==> src/rtl/ack_retransmit_ctrl_pkg.sv <==
// Shared types and default parameters for the alternating-bit ACK/retransmit
// controller.
//   ack_ctrl_state_t        : controller FSM state encoding
//   *_DEF localparams       : default timeout, retry limit and ACK counter width
package ack_retransmit_ctrl_pkg;

  typedef enum logic [2:0] {
    IDLE      = 3'd0,
    LAUNCH    = 3'd1,
    WAIT_DONE = 3'd2,
    WAIT_ACK  = 3'd3,
    FAIL      = 3'd4
  } ack_ctrl_state_t;

  localparam int unsigned ACK_TIMEOUT_CYCLES_DEF = 1000;
  localparam int unsigned MAX_RETRIES_DEF        = 8;
  localparam int unsigned CNT_WIDTH_DEF          = 4;

endpackage

==> src/rtl/ack_retransmit_ctrl_counter.sv <==
// Generic loadable up/down counter, used here as the ACK timeout timer.
// Ports:
//   clk, rst_l : clock, synchronous active-low reset (q_o -> 0)
//   load_i     : load d_i (takes priority over en_i)
//   en_i       : count enable
//   up_i       : 1 = increment, 0 = decrement
//   d_i        : load value
//   q_o        : current count
module ack_retransmit_ctrl_counter #(
  parameter int W = 4
) (
  input  logic         clk,
  input  logic         rst_l,
  input  logic         load_i,
  input  logic         en_i,
  input  logic         up_i,
  input  logic [W-1:0] d_i,
  output logic [W-1:0] q_o
);

  always_ff @(posedge clk) begin
    if (!rst_l) begin
      q_o <= '0;
    end else if (load_i) begin
      q_o <= d_i;
    end else if (en_i) begin
      q_o <= up_i ? q_o + W'(1) : q_o - W'(1);
    end
  end

endmodule

==> src/rtl/ack_retransmit_ctrl.sv <==
// Sender-side stop-and-wait (alternating-bit) controller. Launches a packet
// through the Sender, waits for a Receiver ACK carrying the matching sequence
// bit, retransmits on timeout and declares link failure after MAX_RETRIES
// consecutive timeouts on one packet.
// Ports:
//   clk, rst_l        : clock, synchronous active-low reset
//   link_en           : low aborts any transfer (except FAIL) back to IDLE
//   update_data       : level request to send the current game state
//   send_done         : Sender finished shifting the packet out (pulse)
//   ack_received      : Receiver decoded an ACK (pulse), ack_seqNum its bit
//   clear_fail        : leave FAIL back to IDLE
//   send_start        : one-cycle launch pulse to the Sender
//   sender_seqNum     : sequence bit embedded in the packet
//   busy / link_fail  : status flags
//   retry_cnt         : timeouts seen on the current packet
//   acks_received_cnt : matching ACKs accepted (wraps)
//   dbg_state         : current FSM state for observation
// Handshakes: there is no back-pressure anywhere. send_start, send_done and
// ack_received are single-cycle strobes that are acted on in the cycle they
// are high and only in the state that expects them; elsewhere they are dropped.
module ack_retransmit_ctrl
  import ack_retransmit_ctrl_pkg::*;
#(
  parameter int ACK_TIMEOUT_CYCLES = ACK_TIMEOUT_CYCLES_DEF,
  parameter int MAX_RETRIES        = MAX_RETRIES_DEF,
  parameter int CNT_WIDTH          = CNT_WIDTH_DEF,
  localparam int RW = $clog2(MAX_RETRIES + 1)
) (
  input  logic                 clk,
  input  logic                 rst_l,
  input  logic                 link_en,
  input  logic                 update_data,
  input  logic                 send_done,
  input  logic                 ack_received,
  input  logic                 ack_seqNum,
  input  logic                 clear_fail,
  output logic                 send_start,
  output logic                 sender_seqNum,
  output logic                 busy,
  output logic                 link_fail,
  output logic [RW-1:0]        retry_cnt,
  output logic [CNT_WIDTH-1:0] acks_received_cnt,
  output ack_ctrl_state_t      dbg_state
);

  localparam int TW = (ACK_TIMEOUT_CYCLES > 1) ? $clog2(ACK_TIMEOUT_CYCLES) : 1;

  ack_ctrl_state_t      state_q;
  logic                 seq_q;
  logic                 pending_q;
  logic                 send_start_q;
  logic                 busy_q;
  logic                 link_fail_q;
  logic [RW-1:0]        retry_q;
  logic [CNT_WIDTH-1:0] acks_q;
  logic [TW-1:0]        timer_q;

  logic          ack_valid;
  logic          timeout;
  logic [RW-1:0] retry_inc;
  logic          timer_load;
  logic          timer_en;

  assign ack_valid = ack_received && (ack_seqNum == seq_q);
  assign timeout   = (timer_q == TW'(ACK_TIMEOUT_CYCLES - 1));
  assign retry_inc = retry_q + RW'(1);

  // The timer is held at zero whenever we are not waiting for an ACK, so it
  // always starts from 0 on entry to WAIT_ACK and is cleared by an abort.
  assign timer_load = (state_q != WAIT_ACK) || !link_en;
  assign timer_en   = (state_q == WAIT_ACK);

  ack_retransmit_ctrl_counter #(.W(TW)) u_timer (
    .clk    (clk),
    .rst_l  (rst_l),
    .load_i (timer_load),
    .en_i   (timer_en),
    .up_i   (1'b1),
    .d_i    ('0),
    .q_o    (timer_q)
  );

  always_ff @(posedge clk) begin
    if (!rst_l) begin
      state_q      <= IDLE;
      seq_q        <= 1'b0;
      pending_q    <= 1'b0;
      send_start_q <= 1'b0;
      busy_q       <= 1'b0;
      link_fail_q  <= 1'b0;
      retry_q      <= '0;
      acks_q       <= '0;
    end else begin
      send_start_q <= 1'b0;

      // Requests during a transfer coalesce into a single pending flag.
      if (update_data && (state_q inside {LAUNCH, WAIT_DONE, WAIT_ACK})) begin
        pending_q <= 1'b1;
      end

      case (state_q)
        IDLE: begin
          if (link_en && (update_data || pending_q)) begin
            state_q      <= LAUNCH;
            send_start_q <= 1'b1;
            busy_q       <= 1'b1;
            pending_q    <= 1'b0;
          end
        end
        LAUNCH: begin
          state_q <= WAIT_DONE;
        end
        WAIT_DONE: begin
          if (send_done) begin
            state_q <= WAIT_ACK;
          end
        end
        WAIT_ACK: begin
          // A valid ACK beats a timeout landing in the same cycle.
          if (ack_valid) begin
            state_q <= IDLE;
            busy_q  <= 1'b0;
            seq_q   <= ~seq_q;
            acks_q  <= acks_q + CNT_WIDTH'(1);
            retry_q <= '0;
          end else if (timeout) begin
            retry_q <= retry_inc;
            if (retry_inc == RW'(MAX_RETRIES)) begin
              state_q     <= FAIL;
              link_fail_q <= 1'b1;
              pending_q   <= 1'b0;
            end else begin
              state_q      <= LAUNCH;
              send_start_q <= 1'b1;
            end
          end
        end
        FAIL: begin
          if (clear_fail) begin
            state_q     <= IDLE;
            busy_q      <= 1'b0;
            link_fail_q <= 1'b0;
            retry_q     <= '0;
          end
        end
        default: begin
          state_q <= IDLE;
          busy_q  <= 1'b0;
        end
      endcase

      // Abort overrides everything outside FAIL; sequence bit and ACK count
      // survive so the peer stays in step.
      if (!link_en && (state_q != FAIL)) begin
        state_q      <= IDLE;
        busy_q       <= 1'b0;
        send_start_q <= 1'b0;
        pending_q    <= 1'b0;
        retry_q      <= '0;
      end
    end
  end

  assign send_start        = send_start_q;
  assign sender_seqNum     = seq_q;
  assign busy              = busy_q;
  assign link_fail         = link_fail_q;
  assign retry_cnt         = retry_q;
  assign acks_received_cnt = acks_q;
  assign dbg_state         = state_q;

endmodule

==> config.mk <==
export PLATFORM = ihp-sg13g2
export DESIGN_NAME = ack_retransmit_ctrl
export DESIGN_NICKNAME = d
export VERILOG_FILES = /design/src/rtl/ack_retransmit_ctrl_pkg.sv /design/src/rtl/ack_retransmit_ctrl_counter.sv /design/src/rtl/ack_retransmit_ctrl.sv
export SDC_FILE = /design/constraint.sdc
export NUM_CORES = 1
export LEC_CHECK = 0
export ABC_AREA = 1
export BUFFER_PORTS_ARGS = -buffer_cell sg13g2_buf_2
export CAP_MARGIN = 20
export CORE_MARGIN = 20
export CORE_UTILIZATION = 54
export CTS_BUF_LIST = sg13g2_buf_8
export CTS_CLUSTER_SIZE = 8
export DETAILED_ROUTE_END_ITERATION = 16
export PLACE_DENSITY = 0.88
export SLEW_MARGIN = 15
export SYNTH_ARGS = -nofsm -noshare
export SYNTH_HDL_FRONTEND = slang
export SYNTH_HIERARCHICAL = 1
export SYNTH_SLANG_ARGS = --single-unit
==> constraint.sdc <==
create_clock -name clk -period 1.1 [get_ports clk]
set_input_delay 0.33 -clock clk [delete_from_list [all_inputs] [get_ports clk]]
set_output_delay 0.33 -clock clk [all_outputs]
set_load 0.02 [all_outputs]
==> results of run 1 <==
worst min-delay path: stages, from the launching register on:
cell	delay (ns)
sg13g2_dfrbpq_1	0.17
sg13g2_a21oi_1	0.05
sg13g2_nor2_1	0.03
power by group:
| part | internal (mW) | switching (mW) |
|---|---|---|
| Combinational | 0.141 | 0.194 |
| Clock | 0.342 | 0.249 |
| Sequential | 1.33 | 0.0207 |
| Total | 1.81 | 0.464 |
final cells by class:
| cell class | instances | area [um^2] |
|---|---|---|
| multi-input cells | 186 | 1760 |
| flip-flops and latches | 26 | 1280 |
| fillers | 255 | 1240 |
| repair buffers | 84 | 677 |
| tie cells | 40 | 290 |
| inverters | 23 | 140 |
| clock buffers | 5 | 118 |
| clock inverters | 2 | 10.9 |
worst paths after layout:
kind / slack (ns) / startpoint / endpoint / cells after the start
setup / recovery: -0.03 / u_timer/q_o[2]$_SDFFE_PN0P_ / u_timer/q_o[7]$_SDFFE_PN0P_ / 13
hold / removal: 0.28 / link_fail$_SDFFE_PN0P_ / link_fail$_SDFFE_PN0P_ / 2
setup reg to reg: -0.03 / u_timer/q_o[2]$_SDFFE_PN0P_ / u_timer/q_o[7]$_SDFFE_PN0P_ / 13
hold reg to reg: 0.28 / link_fail$_SDFFE_PN0P_ / link_fail$_SDFFE_PN0P_ / 2
metal layers:
metal   vias up  GRT usage [%]  share of wire (%)
Metal1     1021              -                  -
Metal2      823           18.3                 55
Metal3       78           9.11                 38
Metal4        0          0.138                6.7
Metal5        -              0                  0
cell families (layout without fill, tap and decap cells):
kind of cell | after synthesis | count (layout) | synth area share (%)
other | 3 | 40 | 0.679
buffers and inverters | 26 | 114 | 6.40
AND/OR/NAND/NOR | 129 | 129 | 33.5
XOR/XNOR | 13 | 13 | 5.89
AO/OA/AOI/OAI | 44 | 44 | 13.9
flip-flops | 26 | 26 | 39.7
cells in the mapped netlist:
| master | count | area share (%) |
|---|---|---|
| sg13g2_nand2_1 | 45 | 10 |
| sg13g2_nor2_1 | 30 | 6.8 |
| sg13g2_dfrbpq_1 | 26 | 40 |
| sg13g2_a21oi_1 | 20 | 5.7 |
| sg13g2_inv_1 | 20 | 3.4 |
| sg13g2_nand3_1 | 14 | 4.0 |
| sg13g2_xnor2_1 | 13 | 5.9 |
| sg13g2_a22oi_1 | 9 | 3.0 |
| sg13g2_o21ai_1 | 9 | 2.5 |
| sg13g2_nand2_2 | 8 | 2.7 |
| sg13g2_nand2b_1 | 7 | 2.0 |
| sg13g2_nor2b_1 | 7 | 2.0 |
| sg13g2_nor3_1 | 7 | 2.0 |
| sg13g2_nor2_2 | 4 | 1.4 |
| sg13g2_a21oi_2 | 3 | 1.4 |
| sg13g2_nand4_1 | 3 | 1.0 |
| sg13g2_a21o_1 | 2 | 0.79 |
| sg13g2_inv_4 | 2 | 0.68 |
| sg13g2_nor2b_2 | 2 | 0.79 |
| sg13g2_tiehi | 2 | 0.45 |
| sg13g2_a221oi_1 | 1 | 0.45 |
| sg13g2_and2_1 | 1 | 0.28 |
| sg13g2_buf_1 | 1 | 0.23 |
| sg13g2_buf_16 | 1 | 1.4 |
| sg13g2_buf_4 | 1 | 0.45 |
| sg13g2_inv_2 | 1 | 0.23 |
| sg13g2_nand3b_1 | 1 | 0.40 |
| sg13g2_tielo | 1 | 0.23 |
stage by stage:
| stage | total power [mW] | util, % | instance area, um^2 | setup slack, ns |
|---|---|---|---|---|
| final | 2.27 | 77.6 | 4280 | -0.0310 |
| after global routing | 2.35 | 77.6 | 4280 | -0.121 |
| after CTS | 2.25 | 74.6 | 4120 | -0.0131 |
| after detailed placement | 1.65 | 70.5 | 3890 | -0.0703 |
| after global placement | 1.64 | 70.5 | 3890 | -0.0743 |
| after floorplan | 1.57 | - | 3470 | -0.00265 |
registers in the layout, summed over array words and instances, names as in the netlist:
register / cells
acks_received_cnt: 4
busy: 1
dbg_state: 3
link_fail: 1
pending_q: 1
retry_cnt: 4
send_start: 1
sender_seqNum: 1
u_timer/q_o: 10
timing repair:
action,CTS,global route
hold buffers,0,0
pin swaps,4,16
setup buffers,12,15
gates resized for setup,3,25
setup endpoints to repair,10,25
==> impl_metrics.csv, run 1 <==
group,metric,value,unit
outcome,run_status,"complete, but fails checks",
outcome,violations,"setup timing",
detailed_routing,wl_metal2,3750,um
global_routing,groute.usage.overall,6.58,%
sta,timing.clock.skew,0.00238,ns
sta,setup-violations-final,3,
global_routing,grt_start_max_net_pins,11,
floorplanning,design.core.area,5520,um^2
setup_path,crit_path_end_kind,"flop",
yosys,synth_seq_cells,26,
cells_and_area,layout.cells.most_common_list,"sg13g2_buf_1, sg13g2_nand2_1, sg13g2_buf_2",
sta,post-route-min-period,1.13,ns
sta,worst_pin_slew,0.208,ns
global_routing,grt.overflow.total,0,
sta,finalHoldViolCount,0,
setup_path,path_cells,"nor2_2 > nor2_2 > nor2b_2 > nand2_2 > nand2_2 > nand2_2 > nand2_2 > nand2_2 > nand2_2 > buf_2 > o21ai_1 > a21o_1 > a21oi_1",
power,peak_supply_drop,5.51,mV
detailed_routing,ant_nets,0,
clock_network,clkSinkCount,26,
clock_network,tritoncts,"done",
yosys,synth-seq-area-share,39.7,%
setup_path,critical-path-max-stage-delay,0.19,ns
global_routing,number_of_global_route_vias_before_repair,1800,
sta,setup_ws,-0.0310,ns
flow_run,maxCapViolations,0,
placement,finalWeightedCongestion,0.498,
setup_path,timing.critical_path.arrival,1.15,ns
detailed_routing,num_vias,1922,
setup_path,critPathRequiredTime,1.12,ns
yosys,synthesis.area_per_instance,13.3,um^2
sta,maxSlewHeadroom,91.7,%
floorplanning,tapCellCount,0,
detailed_routing,metal4_routed_wirelength,454,um
detailed_routing,route.detailed.vias_per_inst,5.25,
floorplanning,die_width,117,um
detailed_routing,wire_per_inst,18.6,um
detailed_routing,dr.first_iter.drc_count,155,
placement,placed_cells,335,
cells_and_area,antenna-diode-count,0,
cells_and_area,finish.cell_count_without_fillers,366,
cells_and_area,drive_above_1_share,21.6,%
sta,fanout_violations,0,
setup_path,critical_path_class,"flop to flop",
clock_network,worst_skew_pair.late_latency,0.15,ns
detailed_routing,drt_pass1_iterations,4,
placement,detailedPlacementHpwl,4800,um
setup_path,critical_path.slowest_cell,"sg13g2_dfrbpq_2",
detailed_routing,metal3WireLength,2600,um
yosys,synth-warning-count,4,
sta,fmaxAchievable,0.884,GHz
clock_network,clkTransAtPathRegs,0.03,ns
global_routing,grt_pass1_wl,10400,um
cells_and_area,fin_nets,374,
detailed_routing,route.final.wire_length,6810,um
cells_and_area,layout-area-overhead-vs-synth,33.5,%
clock_network,clock_tree.root_cell,"sg13g2_buf_8",
sta,final.setup.tns,-0.0637,ns
power,pwr_density,531,nW/um^2
setup_path,timing.critical_path.max_delay_family,"simple AND/OR/NAND/NOR gates",
global_routing,grt_antenna_before_repair,0,
setup_path,critical_path_buf_inv_count,1,
setup_path,crit_path_frequent_cell,"sg13g2_nand2_2",
floorplanning,initial_utilization,58.1,%
power,power.static_leakage,102,nW
setup_path,critical_path.max_fanout,3,
yosys,synthesis.instances,241,
yosys,netlist_area,3210,um^2
sta,final_hold_slack,0.283,ns
clock_network,clockBufferDepth,2,
setup_path,worstSetupStartpointType,"flop",
sta,final_max_slew_viol_count,0,
clock_network,cts.htree.levels,2,
clock_network,numCtsBuffers,5,
cells_and_area,layout_commonest_cell,"sg13g2_buf_1",
sta,rsz_0062_raised_after_global_routing,"true",
floorplanning,total_i_o_pin_count,23,
detailed_routing,drcViolationCount,0,
yosys,synth_cell_types,28,
floorplanning,rows,19,
floorplanning,dieArea,13700,um^2
sta,final.period_utilization,103,%
floorplanning,fp.dieH,117,um
hold_path,min-delay-path-class,"flop to flop",
placement,port-buffer-count,22,
No activity file was read; power rests on OpenSTA's default activity.
==> run 2: changes to the inputs <==
--- a/config.mk
+++ b/config.mk
@@ -8,6 +8,7 @@
 export ABC_AREA = 1
 export BUFFER_PORTS_ARGS = -buffer_cell sg13g2_buf_2
 export CAP_MARGIN = 20
+export CORE_ASPECT_RATIO = 1.2
 export CORE_MARGIN = 20
 export CORE_UTILIZATION = 54
 export CTS_BUF_LIST = sg13g2_buf_8
==> impl_metrics.csv, run 2 (synthesis results as in run 1) <==
group,metric,value,unit
outcome,run_status,"complete, but fails checks",
outcome,violations,"setup timing",
sta,setup_ws,-0.0831,ns
setup_path,critical_path.slowest_cell,"sg13g2_dfrbpq_2",
clock_network,cts.htree.levels,2,
power,peak_supply_drop,10.1,mV
flow_run,maxCapViolations,0,
cells_and_area,max_flop_register,"u_timer/q_o",
setup_path,crit_path_end_kind,"flop",
setup_path,critPathRequiredTime,1.12,ns
clock_network,clockBufferDepth,2,
floorplanning,rows,21,
clock_network,clkTransAtPathRegs,0.03,ns
setup_path,worstSetupStartpointType,"flop",
sta,post-route-min-period,1.18,ns
clock_network,clock_tree.root_cell,"sg13g2_buf_8",
detailed_routing,route.final.wire_length,6570,um
cells_and_area,num-fill-cells,265,
floorplanning,fp.dieH,124,um
sta,fanout_violations,0,
power,clock_group_share_of_total_power,25.7,%
placement,port-buffer-count,22,
power,netSwitchingPower,0.452,mW
setup_path,path_cells,"nor2_2 > nor2_2 > nor2b_2 > nand2_2 > nand2_2 > nand2_2 > nand2_2 > nand2_2 > nand2_2 > nand3_1 > nand2_1 > nand2_1 > nand3_1 > a21oi_1",
sta,timing.clock.skew,0.00321,ns
cells_and_area,drive_above_1_share,19.1,%
cells_and_area,layout_commonest_cell,"sg13g2_buf_1",
global_routing,grt_start_max_net_pins,11,
detailed_routing,wire_per_inst,18.4,um
sta,rsz_0062_raised_after_global_routing,"true",
detailed_routing,metal3WireLength,2360,um
global_routing,grt.overflow.total,0,
cells_and_area,layout.cells.most_common_list,"sg13g2_buf_1, sg13g2_nand2_1, sg13g2_tiehi",
sta,worst_pin_slew,0.292,ns
detailed_routing,num_vias,1906,
power,power_frac_comb,14.6,%
placement,finalWeightedCongestion,0.503,
detailed_routing,ant_nets,0,
detailed_routing,metal4_routed_wirelength,427,um
sta,maxSlewHeadroom,88.4,%
sta,setup-violations-final,9,
cells_and_area,layout-area-overhead-vs-synth,31.2,%
cells_and_area,max_reg_flops,10,
sta,fmaxAchievable,0.845,GHz
clock_network,post_cts_hold_buffer_count,0,
sta,finalHoldViolCount,0,
floorplanning,tapCellCount,0,
floorplanning,total_i_o_pin_count,23,
floorplanning,die_width,110,um
detailed_routing,drt_pass1_iterations,4,
global_routing,number_of_global_route_vias_before_repair,1699,
power,power.share.switching,20.0,%
clock_network,clkSinkCount,26,
sta,final.period_utilization,108,%
cells_and_area,fin_nets,364,
detailed_routing,route.detailed.vias_per_inst,5.35,
placement,detailedPlacementHpwl,4960,um
cells_and_area,final_core_util,75.6,%
floorplanning,design.core.area,5560,um^2
clock_network,tritoncts,"done",
clock_network,worst_skew_pair.late_latency,0.15,ns
setup_path,crit_path_frequent_cell,"sg13g2_nand2_2",
power,pwr_density,538,nW/um^2
cells_and_area,antenna-diode-count,0,
power,sequentialPowerShare,59.7,%
detailed_routing,wl_metal2,3780,um
power,cell_internal_pwr,1.81,mW
detailed_routing,dr.first_iter.drc_count,114,
power,post-layout-total-power,2.26,mW
floorplanning,dieArea,13700,um^2
power,power.static_leakage,107,nW
hold_path,min-delay-path-class,"flop to flop",
setup_path,timing.critical_path.arrival,1.21,ns
setup_path,critical_path.max_fanout,4,
global_routing,grt_pass1_wl,10300,um
detailed_routing,drcViolationCount,0,
floorplanning,initial_utilization,57.6,%
global_routing,groute.usage.overall,6.70,%
global_routing,grt_antenna_before_repair,0,
clock_network,numCtsBuffers,5,
sta,final_max_slew_viol_count,0,
setup_path,critical-path-max-stage-delay,0.19,ns
setup_path,critical_path_class,"flop to flop",
-- run 2: cell count changes in the layout (fill, tap and decap cells not counted) --
cell	before	now
sg13g2_buf_1	47	45
sg13g2_nor3_2	3	2
sg13g2_a21oi_1	18	19
sg13g2_a21oi_2	5	4
sg13g2_buf_2	37	27
sg13g2_buf_8	5	7
sg13g2_inv_1	21	22
sg13g2_nor3_1	4	5
sg13g2_inv_2	2	1
-- run 2: critical path, delay by kind of cell (launching register included) --
kind | cells | cell delay [ns]
flip-flops | 1 | 0.19
AO/OA/AOI/OAI | 1 | 0.05
AND/OR/NAND/NOR | 13 | 0.81
-- run 2: stage by stage --
stage / instances / setup WS [ns] / TNS, ns / hold slack, ns / area [um^2]
3_3_place_gp: 335 / 0.00804 / 0 / 0.291 / 3890
3_5_place_dp: 335 / -0.0484 / -0.208 / 0.290 / 3890
4_1_cts: 349 / -0.0353 / -0.0801 / 0.304 / 4070
2_1_floorplan: 278 / -0.00265 / -0.0239 / 0.304 / 3470
5_1_grt: 356 / -0.153 / -1.64 / 0.315 / 4210
6_report: 356 / -0.0831 / -0.246 / 0.303 / 4210
-- run 2: cell type report --
class | instances | area, um^2 | area share (%)
Timing Repair Buffer | 74 | 619 | 14.7
Clock buffer | 5 | 118 | 2.80
Inverter | 23 | 138 | 3.28
Clock inverter | 2 | 10.9 | 0.259
Sequential cell | 26 | 1280 | 30.4
Tie cell | 40 | 290 | 6.90
Multi-Input combinational cell | 186 | 1750 | 41.6
-- run 2: worst paths after layout --
kind | end | cells after the start | slack [ns] | from
setup reg to reg | u_timer/q_o[9]$_SDFFE_PN0P_ | 14 | -0.08 | u_timer/q_o[2]$_SDFFE_PN0P_
hold reg to reg | link_fail$_SDFFE_PN0P_ | 2 | 0.30 | link_fail$_SDFFE_PN0P_
hold / removal | link_fail$_SDFFE_PN0P_ | 2 | 0.30 | link_fail$_SDFFE_PN0P_
setup / recovery | u_timer/q_o[9]$_SDFFE_PN0P_ | 14 | -0.08 | u_timer/q_o[2]$_SDFFE_PN0P_
-- run 2: power by group through the flow --
| stage | Combinational, mW | Sequential (mW) | Clock, mW |
|---|---|---|---|
| 3_5_place_dp | 0.291 | 1.36 | 0 |
| 2_1_floorplan | 0.201 | 1.37 | 0 |
| 3_3_place_gp | 0.284 | 1.36 | 0 |
| 6_report | 0.330 | 1.35 | 0.582 |
| 4_1_cts | 0.303 | 1.35 | 0.590 |
| 5_1_grt | 0.365 | 1.35 | 0.629 |
-- run 2: layer usage --
| metal | part of all wire, % | global-route usage, % | up-vias |
|---|---|---|---|
| Metal1 | - | - | 1004 |
| Metal5 | 0 | 0 | - |
| Metal4 | 6.5 | 0 | 0 |
| Metal2 | 58 | 19.6 | 816 |
| Metal3 | 36 | 8.66 | 86 |
-- run 2: timing repair --
action | 4_1_cts | 5_1_grt
gates cloned | 0 | 0
endpoints found under the hold margin | 0 | 0
endpoints found under the setup margin | 4 | 22
setup buffers | 7 | 8
pin swaps | 7 | 8
gates resized for setup | 3 | 18
==> run 3: changes to the inputs <==
--- a/config.mk
+++ b/config.mk
@@ -8,15 +8,13 @@
 export ABC_AREA = 1
 export BUFFER_PORTS_ARGS = -buffer_cell sg13g2_buf_2
 export CAP_MARGIN = 20
-export CORE_ASPECT_RATIO = 1.2
 export CORE_MARGIN = 20
-export CORE_UTILIZATION = 54
+export CORE_UTILIZATION = 62
 export CTS_BUF_LIST = sg13g2_buf_8
 export CTS_CLUSTER_SIZE = 8
 export DETAILED_ROUTE_END_ITERATION = 16
-export PLACE_DENSITY = 0.88
+export PLACE_DENSITY = 0.95
 export SLEW_MARGIN = 15
 export SYNTH_ARGS = -nofsm -noshare
 export SYNTH_HDL_FRONTEND = slang
-export SYNTH_HIERARCHICAL = 1
 export SYNTH_SLANG_ARGS = --single-unit
==> constraint.sdc (replaced) <==
create_clock -name clk -period 1.4 [get_ports clk]
set_input_delay 0.42 -clock clk [delete_from_list [all_inputs] [get_ports clk]]
set_output_delay 0.42 -clock clk [all_outputs]
set_load 0.02 [all_outputs]
==> impl_metrics.csv, run 3 <==
group,metric,value,unit
sta,setup-violations-final,0,
global_routing,groute.usage.overall,6.10,%
detailed_routing,dr.first_iter.drc_count,108,
yosys,synthesis.area_per_instance,14.1,um^2
cells_and_area,layout.cells.most_common_list,"sg13g2_nand2_1, sg13g2_nor2_1, sg13g2_dfrbpq_1, sg13g2_tiehi, sg13g2_inv_1",
floorplanning,total_i_o_pin_count,23,
global_routing,grt_antenna_before_repair,0,
placement,detailedPlacementHpwl,3530,um
global_routing,grt_start_max_net_pins,9,
yosys,synth.area.top_cells,"sg13g2_dfrbpq_1, sg13g2_nand2_1, sg13g2_nor2_1, sg13g2_a21oi_1, sg13g2_inv_1",
cells_and_area,max_flop_register,"u_timer.q_o",
cells_and_area,max_reg_flops,10,
yosys,synth-warning-count,1,
cells_and_area,layout-area-overhead-vs-synth,20.4,%
setup_path,critical_path.max_fanout,7,
global_routing,grt.overflow.total,0,
power,pwr_density,515,nW/um^2
setup_path,crit_path_end_kind,"flop",
yosys,synth-main-ff-cell,"sg13g2_dfrbpq_1",
flow_run,maxCapViolations,0,
clock_network,clkSinkCount,26,
clock_network,tritoncts,"done",
cells_and_area,final_core_util,80.3,%
clock_network,post_cts_hold_buffer_count,0,
cells_and_area,drive_above_1_share,17.6,%
clock_network,clkTransAtPathRegs,0.03,ns
sta,final.setup.tns,0,ns
power,post-layout-total-power,1.60,mW
detailed_routing,drt_pass1_iterations,4,
setup_path,critPathRequiredTime,1.43,ns
floorplanning,die_width,104,um
clock_network,cts.htree.levels,2,
detailed_routing,wire_per_inst,18.9,um
yosys,synthesis.instances,183,
clock_network,post_cts_resized,0,
sta,post-route-min-period,1.24,ns
power,power.static_leakage,60.9,nW
detailed_routing,route.detailed.vias_per_inst,5.49,
clock_network,clockBufferDepth,2,
detailed_routing,num_vias,1312,
power,peak_supply_drop,5.22,mV
hold_path,min-delay-path-class,"flop to flop",
outcome,run_status,"finished, final reports clean",
sta,fanout_violations,0,
yosys,netlist_area,2580,um^2
setup_path,timing.critical_path.arrival,1.26,ns
floorplanning,tapCellCount,0,
global_routing,number_of_global_route_vias_before_repair,1211,
floorplanning,initial_utilization,66.7,%
yosys,synth_top_area_share,49.4,%
detailed_routing,drcViolationCount,0,
sta,rsz_0062_raised_after_global_routing,"false",
clock_network,clock_tree.root_cell,"sg13g2_buf_8",
yosys,synthTopCellsByCount,"sg13g2_nand2_1, sg13g2_dfrbpq_1, sg13g2_nor2_1, sg13g2_inv_1, sg13g2_a21oi_1",
yosys,synth.most_common_cell,"sg13g2_nand2_1",
sta,finalHoldViolCount,0,
cells_and_area,antenna-diode-count,0,
clock_network,worst_skew_pair.late_latency,0.14,ns
sta,final.period_utilization,88.4,%
sta,timing.clock.skew,0.00171,ns
sta,worst_pin_slew,0.347,ns
cells_and_area,layout_commonest_cell,"sg13g2_nand2_1",
placement,finalWeightedCongestion,0.483,
clock_network,numCtsBuffers,5,
placement,port-buffer-count,22,
global_routing,grt_pass1_wl,7190,um
floorplanning,rows,16,
yosys,synth_cell_types,20,
floorplanning,fp.dieH,104,um
detailed_routing,ant_nets,0,
sta,final_max_slew_viol_count,0,
floorplanning,design.core.area,3860,um^2
detailed_routing,route.final.wire_length,4510,um
setup_path,worstSetupStartpointType,"flop",
clock_network,postCtsSetupRepairBufs,0,
sta,maxSlewHeadroom,86.2,%
yosys,synth-seq-area-share,49.4,%
cells_and_area,fin_nets,247,
floorplanning,dieArea,10900,um^2
yosys,post-synth-top-area-cell,"sg13g2_dfrbpq_1",
setup_path,critical_path_class,"flop to flop",
sta,fmaxAchievable,0.808,GHz
yosys,synth_seq_cells,26,
## run 3: worst paths after layout
kind	start	to	slack [ns]	cells after the start
worst min register to register	link_fail$_SDFFE_PN0P_	link_fail$_SDFFE_PN0P_	0.29	2
worst max register to register	dbg_state[0]$_SDFFE_PP0P_	retry_cnt[2]$_SDFFE_PP0P_	0.16	7
worst min-delay path	link_fail$_SDFFE_PN0P_	link_fail$_SDFFE_PN0P_	0.29	2
worst max-delay path	dbg_state[0]$_SDFFE_PP0P_	retry_cnt[2]$_SDFFE_PP0P_	0.16	7
## run 3: stage by stage
step                      hold WS [ns]  instances  instance area (um^2)  setup WS, ns
after floorplan                  0.265        208                  2760         0.280
after CTS                        0.289        239                  3100         0.195
after detailed placement         0.281        232                  2970         0.140
after global routing             0.299        239                  3100         0.106
final                            0.290        239                  3100         0.162
after global placement           0.278        232                  2970         0.197
## run 3: power by group
group / internal [mW] / switching [mW]
registers: 1.03 / 0.00957
logic: 0.0402 / 0.0808
clock network: 0.268 / 0.172
## run 3: routing by layer
layer	part of all wire, %	GRT usage, %	wire length (um)
Metal5	0	0	0
Metal2	57	18.4	2580
Metal3	36	7.37	1630
Metal4	6.7	0.181	300
## run 3: area by class of cell
class / instances / area [um^2]
Timing Repair Buffer: 24 / 214
Sequential cell: 26 / 1270
Fill cell: 172 / 760
Inverter: 22 / 122
Clock inverter: 2 / 10.9
Clock buffer: 5 / 118
Multi-Input combinational cell: 134 / 1170
Tie cell: 26 / 189
## run 3: critical path, cell delays in order (launching register included)
cell             delay, ns
sg13g2_dfrbpq_1       0.21
sg13g2_nor2_2         0.11
sg13g2_nand2_2        0.13
sg13g2_o21ai_1        0.33
sg13g2_nand2_2        0.14
sg13g2_nor2_1         0.10
sg13g2_nor2_1         0.07
sg13g2_nor2_2         0.04
## run 3: cells by family after synthesis
group,synth area share [%]
buffers and inverters,4.72
AND/OR/NAND/NOR,34.9
AO/OA/AOI/OAI,9.01
other,0.282
XOR/XNOR,1.69
flip-flops,49.4
